[src/rtl/cnt_mon_pkg.sv]
// Shared constants and helpers for the monitored activity counter.
package cnt_mon_pkg;

  // All-ones of width w (w <= 64), callers cast down to their own width.
  function automatic logic [63:0] sat_max(input int w);
    if (w >= 64) return '1;
    return (64'd1 << w) - 64'd1;
  endfunction

  // Terminal value: all-ones counting up, zero counting down.
  function automatic logic [63:0] term(input logic up, input int width);
    return up ? sat_max(width) : 64'd0;
  endfunction

endpackage

[src/rtl/cnt_mon_core.sv]
// Up/down counter with clear > load > enable priority, wrap or saturate at the terminal value, registered tc.
// ovr replaces the computed next value; the shadow copy uses it for resync and fault injection.
module cnt_core
  import cnt_mon_pkg::*;
#(
  parameter int WIDTH = 28,
  parameter int WRAP  = 1
) (
  input  logic             clk,
  input  logic             nreset,
  input  logic             en,
  input  logic             up,
  input  logic             clr,
  input  logic             load,
  input  logic [WIDTH-1:0] load_val,
  input  logic             ovr,
  input  logic [WIDTH-1:0] ovr_val,
  output logic [WIDTH-1:0] nxt,
  output logic [WIDTH-1:0] cnt,
  output logic             tc
);
  localparam bit WRAP_EN = (WRAP != 0);

  logic [WIDTH-1:0] t;
  logic [WIDTH-1:0] stepped;
  logic             at_t;
  logic             adv;
  logic             tc_ev;

  assign t       = WIDTH'(term(up, WIDTH));
  assign at_t    = (cnt == t);
  assign stepped = up ? cnt + WIDTH'(1) : cnt - WIDTH'(1);
  assign adv     = en && !clr && !load;
  // Wrapping counters pulse on leaving T; saturating ones pulse on arriving at T.
  assign tc_ev   = adv && (WRAP_EN ? at_t : (!at_t && (stepped == t)));

  always_comb begin
    nxt = cnt;
    if (clr)                            nxt = '0;
    else if (load)                      nxt = load_val;
    else if (adv && (WRAP_EN || !at_t)) nxt = stepped;
  end

  always_ff @(posedge clk or negedge nreset) begin
    if (!nreset) begin
      cnt <= '0;
      tc  <= 1'b0;
    end else begin
      cnt <= ovr ? ovr_val : nxt;
      tc  <= tc_ev;
    end
  end
endmodule

[src/rtl/cnt_mon.sv]
// Activity counter with a duplicated shadow copy; divergence is flagged, counted and resynchronised.
module cnt_mon
  import cnt_mon_pkg::*;
#(
  parameter int WIDTH = 28,
  parameter int OUT_W = 4,
  parameter int ERR_W = 8,
  parameter int WRAP  = 1
) (
  input  logic             clk,
  input  logic             nreset,
  input  logic             en,
  input  logic             up,
  input  logic             clr,
  input  logic             load,
  input  logic [WIDTH-1:0] load_val,
  input  logic             inj,
  input  logic             err_clr,
  output logic [OUT_W-1:0] cntout,
  output logic [WIDTH-1:0] cnt_full,
  output logic             tc,
  output logic             mismatch,
  output logic [ERR_W-1:0] err_cnt
);
  localparam logic [ERR_W-1:0] ERR_SAT = ERR_W'(sat_max(ERR_W));

  logic [WIDTH-1:0] a, b, nxt_a, nxt_b, b_ovr_val;
  logic             detect, b_ovr, mm_pend;
  logic             unused_tc_b;

  assign detect    = (a != b);
  assign b_ovr     = detect || inj;
  // Resync takes precedence, so an injection landing on a resync cycle is dropped.
  assign b_ovr_val = detect ? nxt_a : (nxt_b ^ WIDTH'(1));

  cnt_core #(.WIDTH(WIDTH), .WRAP(WRAP)) u_a (
    .clk(clk), .nreset(nreset), .en(en), .up(up), .clr(clr), .load(load),
    .load_val(load_val), .ovr(1'b0), .ovr_val(nxt_a), .nxt(nxt_a), .cnt(a), .tc(tc)
  );

  cnt_core #(.WIDTH(WIDTH), .WRAP(WRAP)) u_b (
    .clk(clk), .nreset(nreset), .en(en), .up(up), .clr(clr), .load(load),
    .load_val(load_val), .ovr(b_ovr), .ovr_val(b_ovr_val), .nxt(nxt_b), .cnt(b),
    .tc(unused_tc_b)
  );

  assign cnt_full = a;
  assign cntout   = a[WIDTH-1 -: OUT_W];

  // A detection coinciding with err_clr still counts, but the flag is only raised a cycle later.
  always_ff @(posedge clk or negedge nreset) begin
    if (!nreset) begin
      mismatch <= 1'b0;
      err_cnt  <= '0;
      mm_pend  <= 1'b0;
    end else begin
      mm_pend <= detect && err_clr;
      if (err_clr)                  mismatch <= 1'b0;
      else if (detect || mm_pend)   mismatch <= 1'b1;
      if (err_clr)                  err_cnt  <= detect ? ERR_W'(1) : '0;
      else if (detect && (err_cnt != ERR_SAT)) err_cnt <= err_cnt + ERR_W'(1);
    end
  end
endmodule

[config.mk]
export PLATFORM = asap7
export DESIGN_NAME = cnt_mon
export DESIGN_NICKNAME = d
export VERILOG_FILES = /design/src/rtl/cnt_mon_pkg.sv /design/src/rtl/cnt_mon_core.sv /design/src/rtl/cnt_mon.sv
export SDC_FILE = /design/constraint.sdc
export NUM_CORES = 1
export LEC_CHECK = 0
export BUFFER_PORTS_ARGS = -buffer_cell BUFx2_ASAP7_75t_R
export CORE_AREA = 2 2 12.6 12.8
export CORNER = TC
export CTS_CLUSTER_DIAMETER = 20
export CTS_CLUSTER_SIZE = 10
export DETAILED_ROUTE_END_ITERATION = 7
export DIE_AREA = 0 0 14.6 14.8
export PLACE_DENSITY = 0.91
export SYNTH_ARGS = -nofsm -noshare
export SYNTH_HDL_FRONTEND = slang
export SYNTH_SLANG_ARGS = --single-unit
[constraint.sdc]
# times in ps, capacitances in fF
create_clock -name clk -period 754 [get_ports clk]
set_input_delay 113.1 -clock clk [delete_from_list [all_inputs] [get_ports clk]]
set_output_delay 113.1 -clock clk [all_outputs]
set_load 3 [all_outputs]
==> results of run 1 <==
-- Yosys cell counts, drive strengths merged, types with 6 or more instances --
cell type  number
BUF            81
AOI211          7
OR2            17
OA21           36
INV            51
AO21           31
AND4           23
AO221           9
AND3           17
NOR2           20
XOR2            6
OR4            26
OR3            22
AO22            6
NAND2          33
AND2           22
OAI21           8
DFFASRHQN      40
OR5            15
XNOR2          29
OA211          15
-- worst max-delay path, stage by stage --
cell and delay, ps:
BUFx2 89, INVx4 85, OR5x1 73, AO22x1 39
OA31x2 30, AND3x2 20, OR4x1 36, OA211x2 38
-- flip-flops by register name (all words and copies together) (netlist names) --
| name | count |
|---|---|
| mm_pend | 1 |
| u_a.cnt | 17 |
| err_cnt | 8 |
| mismatch | 1 |
| u_a.tc | 1 |
| u_b.cnt | 12 |
-- power by group --
group / leakage [nW] / internal [mW] / switching [mW] / total, mW
Combinational: 40.8 / 0.0481 / 0.0512 / 0.0993
Sequential: 6.28 / 0.0522 / 0.0148 / 0.0670
Clock: 0.674 / 0.00907 / 0.0244 / 0.0334
-- stage by stage --
step,utilization [%],std cells,area (sq um),total power [mW],worst slack (ps)
2_1_floorplan,-,587,67.3,0.157,386
3_3_place_gp,61.9,662,68.7,0.165,210
3_5_place_dp,61.9,662,68.7,0.167,206
4_1_cts,62.5,670,69.3,0.199,266
5_1_grt,62.5,670,69.3,0.207,240
6_report,62.5,670,69.3,0.200,237
-- metal layers --
layer / up-vias / share of wire, % / track usage [%]
M7: - / 0.13 / 0.135
M2: 2854 / 31 / 18.9
M1: 1958 / - / -
M3: 552 / 48 / 17.6
M4: 76 / 15 / 2.80
M6: 2 / 0.25 / 0.0283
M5: 11 / 4.5 / 2.62
-- placed cells by master (no fill, tap or decap), drive strengths merged, types with 17 or more instances in the layout --
cell,count
OR4,26
AND2,22
XNOR2,29
INV,54
TIEHI,40
NAND2,33
DFFASRHQN,40
OR3,22
OR2,17
AND4,23
NOR2,20
AO21,31
BUF,83
AND3,17
OA21,36
-- worst paths after layout --
kind                                    endpoint  slack (ps)            startpoint
setup / recovery           u_a.cnt[24]$_DFF_PN0_         237                    up
hold / removal              mismatch$_DFFE_PN0P_          61               err_clr
setup reg to reg           u_a.cnt[24]$_DFF_PN0_         379  u_a.cnt[0]$_DFF_PN0_
hold reg to reg             mismatch$_DFFE_PN0P_          70     mm_pend$_DFF_PN0_
max in group asynchronous  u_b.cnt[10]$_DFF_PN0_         627                nreset
min in group asynchronous  u_a.cnt[22]$_DFF_PN0_          81                nreset
-- cell type report --
cell class / instances / area, sq um / area share [%]
clock inverter: 3 / 0.277 / 0.400
inverter: 51 / 2.38 / 3.43
multi-input combinational: 375 / 41.4 / 59.7
sequential: 40 / 15.2 / 21.9
tie: 40 / 1.75 / 2.52
tap: 78 / 2.27 / 3.28
timing repair buffer: 78 / 5.70 / 8.23
clock buffer: 5 / 0.365 / 0.526
-- cell families (layout without fill, tap and decap cells) --
kind of cell	Yosys count	after routing	share of synthesized area, %
buffers and inverters	132	137	13.7
flip-flops	40	40	23.1
XOR/XNOR	35	35	8.69
other	1	40	0.0667
AO/OA/AOI/OAI	135	135	24.5
AND/OR/NAND/NOR	205	205	29.9
==> impl_metrics.py, run 1 <==
metrics = {
    "worst_setup_path": {
        "cp_max_fo": 55,
        "reg2reg_depth": 7,
        "path_class": "in -> reg",
        "start_kind": "primary input",
        "critPathRequiredTime_ps": 807,
        "endpoint_kind": "flip-flop",
        "crit_arrival_ps": 570,
    },
    "sta": {
        "finalSetupViolCount": 0,
        "slew_violations": 0,
        "finalClockSkew_ps": 7.78,
        "slew_headroom_pct": 24.5,
        "rsz0062_at_grt": "false",
        "timing.final.crit_share_pct": 68.6,
        "fmax_mhz": 1930,
        "timing.hold.ws_ps": 61.2,
        "hold_viol": 0,
        "fin_crit_ps": 517,
        "tns_ps": 0,
        "worst_pin_slew_ps": 241,
    },
    "logic_synthesis": {
        "ys_ff_latch": 40,
        "yosys.cell_types.count": 44,
        "ys_async_sr_fraction_pct": 100,
        "syn_area_per_cell_sq_um": 0.120,
        "yosys_most_used_dff": "DFFASRHQNx1",
        "syn_inst": 548,
        "synth_top_cell_by_area": "DFFASRHQNx1",
        "netlist.area_leader.share_pct": 23.1,
        "yosysWarnings": 1,
        "seq_area_frac_synth_pct": 23.1,
        "syn_area_sq_um": 65.6,
        "synth.top_cells.by_area": "DFFASRHQNx1, BUFx2, XNOR2x2",
    },
    "detailed_routing": {
        "vias_per_cell": 8.14,
        "drt_first_iter_violations": 146,
        "wl_m2_microns": 491,
        "wire_per_inst_microns": 2.34,
        "num_vias": 5453,
        "wl_m4_microns": 239,
        "wl_mm": 1.57,
        "drcViolationCount": 0,
        "wl_m3_microns": 761,
        "drtPass1Iterations": 5,
        "drt.antenna.violating_nets": 0,
    },
    "clock_tree": {
        "root_buffer": "BUFx2",
        "cts-hold-fix-buffers": 0,
        "cts_buffers": 5,
        "clk_latency_ps": 60,
        "ctsResizeCount": 0,
        "h-tree-depth": 2,
        "clk_pin_slew_ps": 45,
        "cts_tree": "built",
        "cts_setup_buffers": 0,
        "cts_buffer_depth": 2,
        "cts.sinks": 40,
    },
    "die": {
        "dieWidth_microns": 14.6,
        "die_height_microns": 14.8,
        "rows": 39,
        "dieArea_sq_um": 216,
        "core_sq_um": 111,
        "io_pins": 78,
        "start_util_pct": 59.2,
    },
    "pwr": {
        "power.leakage_nw": 47.8,
        "ir_worst_vdd_mv": 1.90,
        "powerDensity_nw_per_um2": 2880,
    },
    "final_layout": {
        "fill_cells": 601,
        "drive_above_1_share_pct": 38.3,
        "area_delta_synth_final_pct": 5.62,
        "antenna_cells": 0,
        "finalNetCount": 627,
    },
    "place": {
        "dpl.hpwl_mm": 1.20,
        "gp_congestion": 0.648,
        "port_buffers": 77,
    },
    "grt": {
        "gr-usage-all-layers_pct": 8.63,
        "grt_start_max_net_pins": 56,
        "grt_pass1_vias": 4926,
        "grt-ovfl-total": 0,
        "grt_pass1_wl_mm": 2.46,
    },
    "run": {
        "cap_viol_max_count": 0,
    },
    "min_path": {
        "whs_path_depth": 2,
        "hp-class": "in -> reg",
    },
    "outcome": {
        "status": "finished clean",
    },
}
Note: power is estimated with default switching activity, not from simulation.
==> run 2, diff against run 1 <==
- CORE_AREA: 2 2 12.6 12.8 -> 2 2 13.4 13.6
- DIE_AREA: 0 0 14.6 14.8 -> 0 0 15.4 15.6
- PLACE_DENSITY: 0.91 -> 0.85
- clock period: 754 -> 475 ps (I/O delays scaled with it)
==> run 2 against run 1 <==
Sequential power rose by 60%. Final cell count increased by 1.8%. Flip-flop and latch count stayed put. Wire length increased by 4.3%. Combinational power grew 61%. Clock-buffer cell count unchanged. Critical path type is now reg -> reg. Global-route usage down 0.64 points. Die area increased by 11%.
==> impl_metrics.py, run 2 (synthesized netlist as in run 1, its figures left out) <==
metrics = {
    "detailed_routing": {
        "num_vias": 5555,
        "wl_m2_microns": 540,
        "wl_mm": 1.64,
        "drcViolationCount": 0,
        "drt_first_iter_violations": 181,
        "drt.antenna.violating_nets": 0,
        "vias_per_cell": 8.15,
        "wl_m4_microns": 225,
        "wl_m3_microns": 788,
        "drtPass1Iterations": 5,
        "wire_per_inst_microns": 2.40,
    },
    "sta": {
        "slew_violations": 0,
        "worst_pin_slew_ps": 184,
        "finalClockSkew_ps": 3.22,
        "fin_crit_ps": 362,
        "finalSetupViolCount": 0,
        "slew_headroom_pct": 42.3,
        "hold_viol": 0,
        "tns_ps": 0,
        "rsz0062_at_grt": "false",
        "fmax_mhz": 2760,
        "timing.final.crit_share_pct": 76.3,
    },
    "worst_setup_path": {
        "rr_endpoint": "u_a.cnt[18]$_DFF_PN0_",
        "endpoint_kind": "flip-flop",
        "crit_arrival_ps": 406,
        "critPathRequiredTime_ps": 519,
        "cp_max_fo": 13,
        "r2r_slack_ps": 113,
        "startpoint": "u_b.cnt[2]$_DFF_PN0_",
        "crit_slowest_cell": "DFFASRHQNx1",
        "path_class": "reg -> reg",
        "cpPeakStageDelay_ps": 105,
        "cp_common_cell": "OR3x1",
        "start_kind": "flip-flop",
        "reg2reg_depth": 7,
        "path_cells": "OR3x1 -> OR3x1 -> AO221x1 -> AO21x1 -> OA21x2 -> NAND2x1 -> AND4x2",
        "r2r-start": "u_b.cnt[2]$_DFF_PN0_",
    },
    "place": {
        "port_buffers": 77,
        "dpl.hpwl_mm": 1.25,
        "gp_congestion": 0.634,
    },
    "final_layout": {
        "seq_area_sq_um": 15.2,
        "finalNetCount": 633,
        "top_register": "u_a.cnt",
        "reg_top3": "u_a.cnt x17, u_b.cnt x12, err_cnt x8",
        "final_common_cell": "BUFx2",
        "multi_input_area_sq_um": 41.4,
        "drive_above_1_share_pct": 39.0,
        "antenna_cells": 0,
        "final_cell_mix": "BUFx2, INVx1, DFFASRHQNx1, TIEHIx1, OA21x2",
        "fill_cells": 699,
        "largest_register_ffs": 17,
        "area_delta_synth_final_pct": 7.09,
    },
    "clock_tree": {
        "root_buffer": "BUFx4",
        "clk_latency_ps": 60,
        "clk_pin_slew_ps": 27,
        "h-tree-depth": 2,
        "ctsResizeCount": 0,
        "cts_tree": "built",
        "cts-hold-fix-buffers": 0,
        "cts_buffers": 5,
        "cts_buffer_depth": 2,
        "cts.sinks": 40,
        "cts_setup_buffers": 0,
    },
    "grt": {
        "grt_start_max_net_pins": 50,
        "grt_pass1_wl_mm": 2.55,
        "gr-usage-all-layers_pct": 7.99,
        "grt-ovfl-total": 0,
        "grt_pass1_vias": 4956,
    },
    "die": {
        "core_sq_um": 129,
        "start_util_pct": 51.0,
        "dieWidth_microns": 15.4,
        "io_pins": 78,
        "dieArea_sq_um": 240,
        "rows": 42,
        "die_height_microns": 15.6,
    },
    "pwr": {
        "ir_worst_vdd_mv": 1.54,
        "powerDensity_nw_per_um2": 4680,
        "power_mw": 0.329,
        "power.leakage_nw": 48.9,
    },
    "outcome": {
        "status": "finished clean",
    },
    "min_path": {
        "hp-class": "in -> reg",
        "hold_start": "err_clr",
        "whs_path_depth": 2,
        "min_delay_worst_endpoint": "mismatch$_DFFE_PN0P_",
    },
    "run": {
        "cap_viol_max_count": 0,
    },
}
-- run 2: final cells by class --
class / count / share of cell area [%]
Sequential cell: 40 / 21.6
Clock inverter: 3 / 0.394
Tap cell: 84 / 3.49
Timing Repair Buffer: 84 / 9.03
Multi-Input combinational cell: 375 / 58.9
Tie cell: 40 / 2.49
Inverter: 51 / 3.38
Clock buffer: 5 / 0.726
-- run 2: critical path, delay by kind of cell (launching register included) --
kind / cells / cell delay, ps
AOI/OAI and AO/OA: 3 / 102
and+or+nand+nor: 4 / 137
DFF: 1 / 105
-- run 2: worst max path at each step --
stage / end / slack, ps / cells after the start
floorplan: u_a.cnt[18]$_DFF_PN0_ / 146 / 8
global route: u_a.cnt[18]$_DFF_PN0_ / 108 / 7
CTS: u_a.cnt[18]$_DFF_PN0_ / 118 / 7
global placement: u_a.cnt[24]$_DFF_PN0_ / 83 / 8
finish: u_a.cnt[18]$_DFF_PN0_ / 113 / 7
detailed placement: u_a.cnt[24]$_DFF_PN0_ / 81 / 8
-- run 2: routing by layer --
metal | vias up | track usage (%) | part of all wire [%]
M7 | - | 0 | 0
M6 | 0 | 0 | 0
M5 | 2 | 2.91 | 5.1
M4 | 72 | 2.28 | 14
M3 | 552 | 16.0 | 48
M2 | 2956 | 17.7 | 33
M1 | 1973 | - | -
-- run 2: metrics by stage --
| stage | hold WS, ps | instances | worst slack [ps] | utilization, % | cell area, sq um |
|---|---|---|---|---|---|
| 2_1_floorplan | 50.1 | 587 | 146 | - | 67.3 |
| 3_3_place_gp | 72.0 | 674 | 83.5 | 54.0 | 69.5 |
| 3_5_place_dp | 72.8 | 674 | 81.4 | 54.0 | 69.5 |
| 4_1_cts | 24.9 | 682 | 118 | 54.6 | 70.3 |
| 5_1_grt | 23.4 | 682 | 108 | 54.6 | 70.3 |
| 6_report | 24.2 | 682 | 113 | 54.6 | 70.3 |
-- run 2: power breakdown --
part	internal, mW	leakage (nW)	switching, mW
logic	0.0769	41.7	0.0826
registers	0.0833	6.28	0.0234
clock network	0.0227	0.929	0.0399
total	0.183	48.9	0.146
==> run 3, diff against run 2 <==
- ABC_AREA: not set -> 1
- CORE_AREA: 2 2 13.4 13.6 -> 2 2 13.5 13.7
- DIE_AREA: 0 0 15.4 15.6 -> 0 0 15.5 15.7
- PLACE_DENSITY: 0.85 -> 0.9
- clock period: 475 -> 370 ps (I/O delays scaled with it)
==> run 3 against run 2 <==
Utilization is 9.5 points higher. Sequential power is 10% higher. Die area rose by 1.3%. Clock skew up 0.56 ps. Critical path depth increased by 3. First-iteration DRC count down 69%. Combinational power is 82% higher. Flip-flop and latch count did not move. Clock-buffer cell count up 2. Final cell count is 20% higher. Largest power group unchanged.
==> impl_metrics.py, run 3 <==
metrics = {
    "outcome": {
        "status": "finished clean",
    },
    "sta": {
        "timing.final.crit_share_pct": 90.3,
        "rsz0062_at_grt": "false",
        "slew_violations": 0,
        "timing.hold.ws_ps": 9.17,
        "finalSetupViolCount": 0,
        "slew_headroom_pct": 37.6,
        "layout_setup_ws_ps": 35.8,
        "finalClockSkew_ps": 3.79,
        "worst_pin_slew_ps": 200,
        "fin_crit_ps": 334,
        "fmax_mhz": 2990,
        "tns_ps": 0,
        "hold_viol": 0,
    },
    "detailed_routing": {
        "drcViolationCount": 0,
        "vias_per_cell": 7.09,
        "drt_first_iter_violations": 56,
        "wl_mm": 1.74,
        "wire_per_inst_microns": 2.13,
        "drtPass1Iterations": 2,
        "drt.antenna.violating_nets": 0,
        "num_vias": 5802,
    },
    "grt": {
        "grt_pass1_vias": 5462,
        "grt-ovfl-total": 0,
        "grt_pass1_wl_mm": 2.76,
        "gr-usage-all-layers_pct": 8.67,
        "grt_start_max_net_pins": 41,
    },
    "final_layout": {
        "finalNetCount": 769,
        "multi_input_area_sq_um": 52.1,
        "fin_cells": 818,
        "fill_cells": 667,
        "largest_register_ffs": 17,
        "final_common_cell": "INVx1",
        "antenna_cells": 0,
        "area_delta_synth_final_pct": 9.18,
        "reg_top3": "u_a.cnt x17, u_b.cnt x12, err_cnt x8",
        "utilization_pct": 64.1,
        "finish.instance_area_sq_um": 83.2,
        "seq_area_sq_um": 15.2,
        "final_cell_mix": "INVx1, BUFx2, NAND2x1",
        "drive_above_1_share_pct": 33.2,
        "top_register": "u_a.cnt",
    },
    "logic_synthesis": {
        "synth_top_cells_by_count": "INVx1, NAND2x1, NOR2x1",
        "synth_top_cell_by_area": "DFFASRHQNx1",
        "yosys_most_used_dff": "DFFASRHQNx1",
        "synthSimpleGateAreaFrac_pct": 23.5,
        "seq_area_frac_synth_pct": 19.9,
        "synthAdderAreaFrac_pct": 0.172,
        "synthXorXnorAreaFrac_pct": 14.0,
        "netlist.area_leader.share_pct": 19.9,
        "synth-compound-area-share_pct": 30.6,
        "syn_area_per_cell_sq_um": 0.117,
        "yosys.cell_types.count": 35,
        "synth_comb_area_leader": "compound AO/OA/AOI/OAI gates",
        "ys_ff_latch": 40,
        "ys_async_sr_fraction_pct": 100,
        "synth.top_cells.by_area": "DFFASRHQNx1, OAI21x1, NAND2x1",
        "syn_area_sq_um": 76.2,
        "syn_inst": 653,
        "synth.most_common_cell": "INVx1",
        "yosysWarnings": 1,
    },
    "place": {
        "place_ws_ps": 20.5,
        "postPlaceCellArea_sq_um": 82.4,
        "gp_congestion": 0.603,
        "placed_cells": 810,
        "dpl.hpwl_mm": 1.45,
        "port_buffers": 77,
    },
    "clock_tree": {
        "h-tree-depth": 2,
        "ctsResizeCount": 0,
        "cts_buffer_depth": 2,
        "clk_latency_ps": 58,
        "cts_buffers": 5,
        "cts_tree": "built",
        "cts-hold-fix-buffers": 0,
        "root_buffer": "BUFx4",
        "cts.sinks": 40,
        "clk_pin_slew_ps": 26,
        "cts_setup_buffers": 0,
    },
    "min_path": {
        "hp-class": "in -> reg",
    },
    "worst_setup_path": {
        "endpoint_kind": "flip-flop",
        "cp_max_fo": 6,
        "path_class": "reg -> reg",
        "crit_arrival_ps": 376,
        "start_kind": "flip-flop",
        "critPathRequiredTime_ps": 411,
    },
    "die": {
        "core_sq_um": 130,
        "rows": 42,
        "io_pins": 78,
        "start_util_pct": 58.7,
        "die_height_microns": 15.7,
        "dieWidth_microns": 15.5,
        "dieArea_sq_um": 243,
    },
    "pwr": {
        "ir_worst_vdd_mv": 2.48,
        "powerDensity_nw_per_um2": 5960,
        "power.leakage_nw": 58.7,
        "power_mw": 0.496,
    },
    "run": {
        "cap_viol_max_count": 0,
    },
}
==> run 3: per-layer routing <==
metal  wire length, microns  share of wire [%]  vias up  global-route usage, %
M7                        0                  0        -                      0
M6                        0                  0        0                      0
M5                       77                4.4        0                   2.73
M4                      191                 11       66                   1.95
M3                      911                 52      378                   19.4
M2                      561                 32     3193                   17.5
M1                        -                  -     2165                      -
==> run 3: kinds of logic after synthesis <==
group                      count (synthesis)
AOI/OAI and AO/OA                        214
xor gates and xnor gates                  66
adders and majority gates                  1
buffers and inverters                    149
DFF                                       40
other                                      1
and+or+nand+nor                          182
==> run 3: path summary, 6_finish.rpt <==
| check | to | cells after the start | startpoint | slack [ps] |
|---|---|---|---|---|
| worst max-delay path | err_cnt[3]$_DFFE_PN0P_ | 10 | err_cnt[0]$_DFFE_PN0P_ | 36 |
| worst min-delay path | err_cnt[5]$_DFFE_PN0P_ | 2 | err_clr | 9 |
| worst max register to register | err_cnt[3]$_DFFE_PN0P_ | 10 | err_cnt[0]$_DFFE_PN0P_ | 36 |
| worst min register to register | err_cnt[1]$_DFFE_PN0P_ | 1 | err_cnt[1]$_DFFE_PN0P_ | 67 |
| max in group asynchronous | mm_pend$_DFF_PN0_ | 1 | nreset | 299 |
| min in group asynchronous | u_a.cnt[22]$_DFF_PN0_ | 1 | nreset | 25 |
==> run 3: layout make-up <==
cell class	count	share of cell area, %
multi-input cells	463	62.6
clock inverters	1	0.0876
tie cells	40	2.10
inverters	96	5.15
well taps	84	2.94
flip-flops and latches	40	18.2
repair buffers	87	8.00
clock buffers	7	0.946
==> run 3: worst max-delay path, stage by stage, from the launching register on <==
cell         delay (ps)
DFFASRHQNx1          78
NOR2x1               27
NAND2x1              24
OR3x1                24
NOR2x1               20
NAND2x1              23
OAI21x1              19
NAND2x1              35
NAND2x1              23
NAND2x1              15
AND3x1               27
==> run 3: power by group <==
group          internal (mW)  total (mW)  switching [mW]
Combinational          0.116       0.292           0.176
Clock                 0.0396      0.0852          0.0456
Sequential             0.103       0.118          0.0154
